## src/rtl/icache_ctrl_pkg.sv

```systemverilog
// Shared types and width helpers for the icache control responder.
// States, pending-operation codes and address-split widths.
package icache_ctrl_pkg;

    typedef enum logic [2:0] {
        ST_IDLE,
        ST_DRAIN,
        ST_INV_ALL,
        ST_SEL_RD,
        ST_SEL_WR,
        ST_ACK,
        ST_WAIT_LOW
    } state_e;

    typedef enum logic [1:0] {
        OP_BYPASS_ON,
        OP_BYPASS_OFF,
        OP_FLUSH,
        OP_SEL_FLUSH
    } op_e;

    function automatic int set_w(input int nb_sets);
        return $clog2(nb_sets);
    endfunction

    function automatic int off_w(input int line_bytes);
        return $clog2(line_bytes);
    endfunction

    function automatic int tag_w(input int nb_sets, input int line_bytes);
        return 32 - $clog2(nb_sets) - $clog2(line_bytes);
    endfunction

endpackage

```

## src/rtl/icache_ctrl_responder_tag_match.sv

```systemverilog
// Per-way tag compare: a way hits when its entry is valid and its tag matches.
// Purely combinational; no flow control.
module icache_tag_match #(
    parameter int NB_WAYS = 4,
    parameter int TAG_W   = 22
) (
    input  logic [NB_WAYS*(TAG_W+1)-1:0] rdata_i,
    input  logic [TAG_W-1:0]             tag_i,
    output logic [NB_WAYS-1:0]           hit_o
);

    // Each entry is {valid, tag}, way 0 in the LSBs.
    always_comb begin
        hit_o = '0;
        for (int w = 0; w < NB_WAYS; w++) begin
            hit_o[w] = rdata_i[w*(TAG_W+1)+TAG_W] &&
                       (rdata_i[w*(TAG_W+1) +: TAG_W] == tag_i);
        end
    end

endmodule

```

## src/rtl/icache_ctrl_responder.sv

```systemverilog
// Cache-side icache control responder: bypass toggle, full flush and selective flush.
// Full flush acks 66 cycles after request (enabled, fetch idle); fetch is stalled during tag work.
module icache_ctrl_responder
    import icache_ctrl_pkg::*;
#(
    parameter int NB_SETS    = 64,
    parameter int NB_WAYS    = 4,
    parameter int LINE_BYTES = 16
) (
    input  logic                                 clk_i,
    input  logic                                 rst_i,
    input  logic                                 bypass_req_i,
    output logic                                 bypass_ack_o,
    input  logic                                 flush_req_i,
    output logic                                 flush_ack_o,
    input  logic                                 sel_flush_req_i,
    input  logic [31:0]                          sel_flush_addr_i,
    output logic                                 sel_flush_ack_o,
    input  logic                                 fetch_busy_i,
    output logic                                 fetch_stall_o,
    output logic                                 bypass_en_o,
    output logic                                 tag_req_o,
    output logic                                 tag_we_o,
    output logic [set_w(NB_SETS)-1:0]            tag_addr_o,
    output logic [NB_WAYS-1:0]                   tag_way_be_o,
    output logic [tag_w(NB_SETS,LINE_BYTES):0]   tag_wdata_o,
    input  logic [NB_WAYS*(tag_w(NB_SETS,LINE_BYTES)+1)-1:0] tag_rdata_i
);

    localparam int SET_W = set_w(NB_SETS);
    localparam int OFF_W = off_w(LINE_BYTES);
    localparam int TAG_W = tag_w(NB_SETS, LINE_BYTES);

    state_e               state_q;
    op_e                  op_q;
    logic                 bypass_en_q;
    logic                 flush_ack_q;
    logic                 sel_ack_q;
    logic                 stall_q;
    logic                 tag_req_q;
    logic                 tag_we_q;
    logic [SET_W-1:0]     tag_addr_q;
    logic [SET_W-1:0]     set_d;
    logic [NB_WAYS-1:0]   tag_be_q;
    logic [31-OFF_W:0]    addr_q;
    logic [NB_WAYS-1:0]   hit;
    logic                 sel_wr;
    logic                 addr_off_unused;

    assign addr_off_unused = ^sel_flush_addr_i[OFF_W-1:0];
    assign set_d           = tag_addr_q + SET_W'(1);

    icache_tag_match #(
        .NB_WAYS (NB_WAYS),
        .TAG_W   (TAG_W)
    ) u_tag_match (
        .rdata_i (tag_rdata_i),
        .tag_i   (addr_q[31-OFF_W:SET_W]),
        .hit_o   (hit)
    );

    always_ff @(posedge clk_i) begin
        if (rst_i) begin
            state_q     <= ST_IDLE;
            op_q        <= OP_BYPASS_ON;
            bypass_en_q <= 1'b1;
            flush_ack_q <= 1'b0;
            sel_ack_q   <= 1'b0;
            stall_q     <= 1'b0;
            tag_req_q   <= 1'b0;
            tag_we_q    <= 1'b0;
            tag_addr_q  <= '0;
            tag_be_q    <= '0;
            addr_q      <= '0;
        end else begin
            case (state_q)
                ST_IDLE: begin
                    if (bypass_req_i != bypass_en_q) begin
                        op_q    <= bypass_req_i ? OP_BYPASS_ON : OP_BYPASS_OFF;
                        state_q <= ST_DRAIN;
                        stall_q <= 1'b1;
                    end else if (flush_req_i) begin
                        op_q    <= OP_FLUSH;
                        state_q <= ST_DRAIN;
                        stall_q <= 1'b1;
                    end else if (sel_flush_req_i) begin
                        op_q    <= OP_SEL_FLUSH;
                        addr_q  <= sel_flush_addr_i[31:OFF_W];
                        state_q <= ST_DRAIN;
                        stall_q <= 1'b1;
                    end
                end
                ST_DRAIN: begin
                    if (!fetch_busy_i) begin
                        if (op_q == OP_BYPASS_ON) begin
                            bypass_en_q <= 1'b1;
                            stall_q     <= 1'b0;
                            state_q     <= ST_IDLE;
                        end else if (bypass_en_q && op_q != OP_BYPASS_OFF) begin
                            // Bypassed bank holds no live lines, so flushes ack at once.
                            flush_ack_q <= (op_q == OP_FLUSH);
                            sel_ack_q   <= (op_q == OP_SEL_FLUSH);
                            stall_q     <= 1'b0;
                            state_q     <= ST_ACK;
                        end else if (op_q == OP_SEL_FLUSH) begin
                            tag_req_q  <= 1'b1;
                            tag_we_q   <= 1'b0;
                            tag_be_q   <= '0;
                            tag_addr_q <= addr_q[SET_W-1:0];
                            state_q    <= ST_SEL_RD;
                        end else begin
                            tag_req_q  <= 1'b1;
                            tag_we_q   <= 1'b1;
                            tag_be_q   <= '1;
                            tag_addr_q <= '0;
                            state_q    <= ST_INV_ALL;
                        end
                    end
                end
                ST_INV_ALL: begin
                    if (tag_addr_q == SET_W'(NB_SETS - 1)) begin
                        tag_req_q  <= 1'b0;
                        tag_we_q   <= 1'b0;
                        tag_be_q   <= '0;
                        tag_addr_q <= '0;
                        stall_q    <= 1'b0;
                        if (op_q == OP_FLUSH) begin
                            flush_ack_q <= 1'b1;
                            state_q     <= ST_ACK;
                        end else begin
                            bypass_en_q <= 1'b0;
                            state_q     <= ST_IDLE;
                        end
                    end else begin
                        tag_addr_q <= set_d;
                    end
                end
                ST_SEL_RD: begin
                    tag_req_q <= 1'b0;
                    state_q   <= ST_SEL_WR;
                end
                ST_SEL_WR: begin
                    tag_addr_q <= '0;
                    stall_q    <= 1'b0;
                    sel_ack_q  <= 1'b1;
                    state_q    <= ST_ACK;
                end
                ST_ACK: begin
                    flush_ack_q <= 1'b0;
                    sel_ack_q   <= 1'b0;
                    state_q     <= ST_WAIT_LOW;
                end
                ST_WAIT_LOW: begin
                    if ((op_q == OP_FLUSH) ? !flush_req_i : !sel_flush_req_i) begin
                        state_q <= ST_IDLE;
                    end
                end
                default: state_q <= ST_IDLE;
            endcase
        end
    end

    // Read data arrives in SEL_WR, so the invalidate write is driven straight from the compare.
    assign sel_wr          = (state_q == ST_SEL_WR);
    assign tag_req_o       = sel_wr ? |hit : tag_req_q;
    assign tag_we_o        = sel_wr ? |hit : tag_we_q;
    assign tag_way_be_o    = sel_wr ? hit  : tag_be_q;
    assign tag_addr_o      = tag_addr_q;
    assign tag_wdata_o     = '0;
    assign bypass_en_o     = bypass_en_q;
    assign bypass_ack_o    = bypass_en_q;
    assign flush_ack_o     = flush_ack_q;
    assign sel_flush_ack_o = sel_ack_q;
    assign fetch_stall_o   = stall_q;

endmodule

```

## config.mk

```make
export PLATFORM = asap7
export DESIGN_NAME = icache_ctrl_responder
export DESIGN_NICKNAME = d
export VERILOG_FILES = /design/src/rtl/icache_ctrl_pkg.sv /design/src/rtl/icache_ctrl_responder_tag_match.sv /design/src/rtl/icache_ctrl_responder.sv
export SDC_FILE = /design/constraint.sdc
export NUM_CORES = 1
export LEC_CHECK = 0
export BUFFER_PORTS_ARGS = -buffer_cell BUFx2_ASAP7_75t_R
export CAP_MARGIN = 20
export CORE_MARGIN = 3
export CORE_UTILIZATION = 28
export CORNER = WC
export DETAILED_ROUTE_END_ITERATION = 8
export HOLD_SLACK_MARGIN = 5.0
export PLACE_DENSITY = 0.51
export SYNTH_ARGS = -nofsm -noshare
export SYNTH_HDL_FRONTEND = slang
export SYNTH_SLANG_ARGS = --single-unit
```

## constraint.sdc

```tcl
# times in ps, capacitances in fF
create_clock -name clk_i -period 481 [get_ports clk_i]
set_input_delay 96.2 -clock clk_i [delete_from_list [all_inputs] [get_ports clk_i]]
set_output_delay 96.2 -clock clk_i [all_outputs]
set_load 10 [all_outputs]
```

==> metrics.cfg <==
[cts]
h-tree-depth = 2
path_clk_slew_ps = 43
clockRootBuffer = BUFx4
cts.sinks = 45
clock_tree.buffer_depth = 2
cts_tree = built
clk_latency_ps = 87
numCtsBuffers = 5

[layout]
nets = 750
final_util_pct = 36.8
area_growth_pct = 27.2
drive_above_1_share_pct = 59.7
final_cell_mix = BUFx2 (192), XOR2x2 (57), NAND2x1 (50), DFFHQNx1 (44), OA211x2 (38)
n_antenna_cell = 0
layout.cells.non_filler = 723
layout_commonest_cell = BUFx2

[timing]
slew_viol_final = 0
setup_violations = 6
fmax_mhz = 1570
finClkSkew_ps = 6.13
tightest_slew_ps = 121
fin_crit_sh_pct = 133
finalCriticalPeriod_ps = 639
rsz0062_at_grt = yes
hold_viol = 0
setup_slack_ps = -158
maxSlewHeadroom_pct = 62.2

[critical_path]
worst_setup_path_start_kind = flip-flop
worstPathMaxFanout = 4
cp-end-kind = primary output
worstPathArrival_ps = 543
worstSetupPathType = flip-flop to primary output
critPathRequiredTime_ps = 385

[outcome]
status = complete, but fails checks
violations = negative setup slack

[pwr]
ir_worst_vdd_v = 0.00176
powerDensity_nw_per_um2 = 6560
leakage_nw = 900

[yosys]
synth.distinct_cells = 37
async_reset_ff_share_pct = 0
yosysSeqAreaShare_pct = 23.3
synthCells = 458
ys.flop_type = DFFHQNx1
synthesis.yosys.warnings = 1
ys_seq_elements = 45
syn-cell-area_um2 = 56.3
avgSynthCellArea_um2 = 0.123

[floorplan]
core_um2 = 195
dieArea_um2 = 407
die_w_um = 20.2
start_util_pct = 28.9
fp-row-count = 51
num_io_pins = 170
dieHeight_um = 20.2

[routing]
drtIter0Drc = 105
route.detailed.drc = 0
first_pass_iters = 4
num_vias = 4664
postRouteAntennaNets = 0
wl_per_cell_um = 2.65
wl_mm = 1.92
vias_per_cell = 6.45

[grt]
grt_pass1_wl_mm = 2.70
track_usage_pct = 5.48
first_global_vias = 4437
grt_overflow = 0
grt_max_degree = 38

[placement]
place_congestion = 0.573
post-place-ws_ps = -82.5
dp.cells = 705
portBuffers = 142
dpl.hpwl_mm = 1.65

[run]
maxCapViolations = 0

[hold_path]
min_path_type = input pin to flip-flop

-- routing by layer --
| metal | vias to the layer above | global-route usage, % | wire length [µm] |
|---|---|---|---|
| M2 | 2422 | 11.5 | 726 |
| M7 | - | 0 | 0 |
| M5 | 2 | 3.46 | 195 |
| M6 | 0 | 0 | 0 |
| M4 | 92 | 3.51 | 275 |
| M1 | 1815 | - | - |
| M3 | 333 | 8.83 | 718 |
-- kinds of logic (layout without fill, tap and decap cells) --
group	after synthesis	after routing	synth area share, %
simple gates	123	123	20.4
buf+inv	116	257	14.2
compound gates	95	95	19.9
xor+xnor	76	76	21.7
flops	45	45	23.3
fa+ha+maj	2	2	0.466
other cells	1	23	0.0777
-- worst max-delay path, stage by stage (launching register included) --
cell and delay (ps):
DFFHQNx1 116, BUFx3 46, XOR2x2 47, AND4x1 40, AND4x1 50, AO32x1 45
NOR3x1 38, AOI21x1 31, BUFx6f 40
-- synth_stat cells, drive strengths merged (4+ instances only) --
cell type / number / area (µm²)
AND2: 4 / 0.350
AND3: 15 / 1.43
AND4: 17 / 1.75
AO21: 12 / 1.05
AO32: 6 / 0.700
AOI21: 8 / 0.933
AOI211: 4 / 0.700
BUF: 85 / 6.63
DFFHQN: 45 / 13.1
INV: 31 / 1.37
NAND2: 50 / 4.37
NOR2: 8 / 0.700
OA21: 11 / 1.12
OA211: 38 / 4.43
OAI21: 4 / 0.467
OR2: 4 / 0.350
OR3: 10 / 0.875
OR4: 11 / 1.12
XNOR2: 19 / 3.05
XOR2: 57 / 9.14
-- power by group --
group,switching (mW),total (mW),leakage [nW],internal [mW]
clock,0.0312,0.0659,21.1,0.0347
sequential,0.0166,0.132,119,0.115
combinational,0.135,0.272,760,0.136
total,0.183,0.470,900,0.286
-- worst paths after layout --
check                            start       endpoint  slack, ps  cells past startpoint
hold / removal    sel_flush_addr_i[10]      addr_q[6]         53                      2
hold reg to reg              tag_req_q      tag_req_q         93                      1
setup / recovery            addr_q[18]       tag_we_o       -158                      8
setup reg to reg            state_q[1]  fetch_stall_o         20                      8
-- area by class of cell --
type	count	area, µm²
Clock inverter	1	0.0729
Timing Repair Buffer	218	16.8
Inverter	31	1.37
Multi-Input combinational cell	296	35.2
Sequential cell	45	13.1
Fill cell	1012	123
Clock buffer	7	1.06
Tap cell	102	2.97
Tie cell	23	1.01
-- registers in the layout, indices dropped and copies added (netlist names) --
register,flops
tag_req_q,1
tag_addr_o,6
tag_be_q,1
flush_ack_o,1
op_q,2
fetch_stall_o,1
sel_flush_ack_o,1
bypass_ack_o,1
state_q,3
addr_q,28
-- repair_timing --
action | in CTS | in global routing
pin swaps | 13 | 6
hold buffers | 0 | 0
cloned | 0 | 0
setup endpoints to repair | 6 | 7
setup buffers | 5 | 5
resized for setup | 22 | 1
-- stage by stage --
step	power, mW	area, µm²	TNS (ps)	hold slack [ps]
final	0.470	71.6	-836	53.4
after global routing	0.488	71.6	-958	46.2
after CTS	0.469	71.2	-870	50.0
after detailed placement	0.399	69.1	-400	92.2
after global placement	0.398	69.1	-396	91.1
after floorplan	0.356	57.3	-81.0	87.3
(Power assumes the default switching activity.)
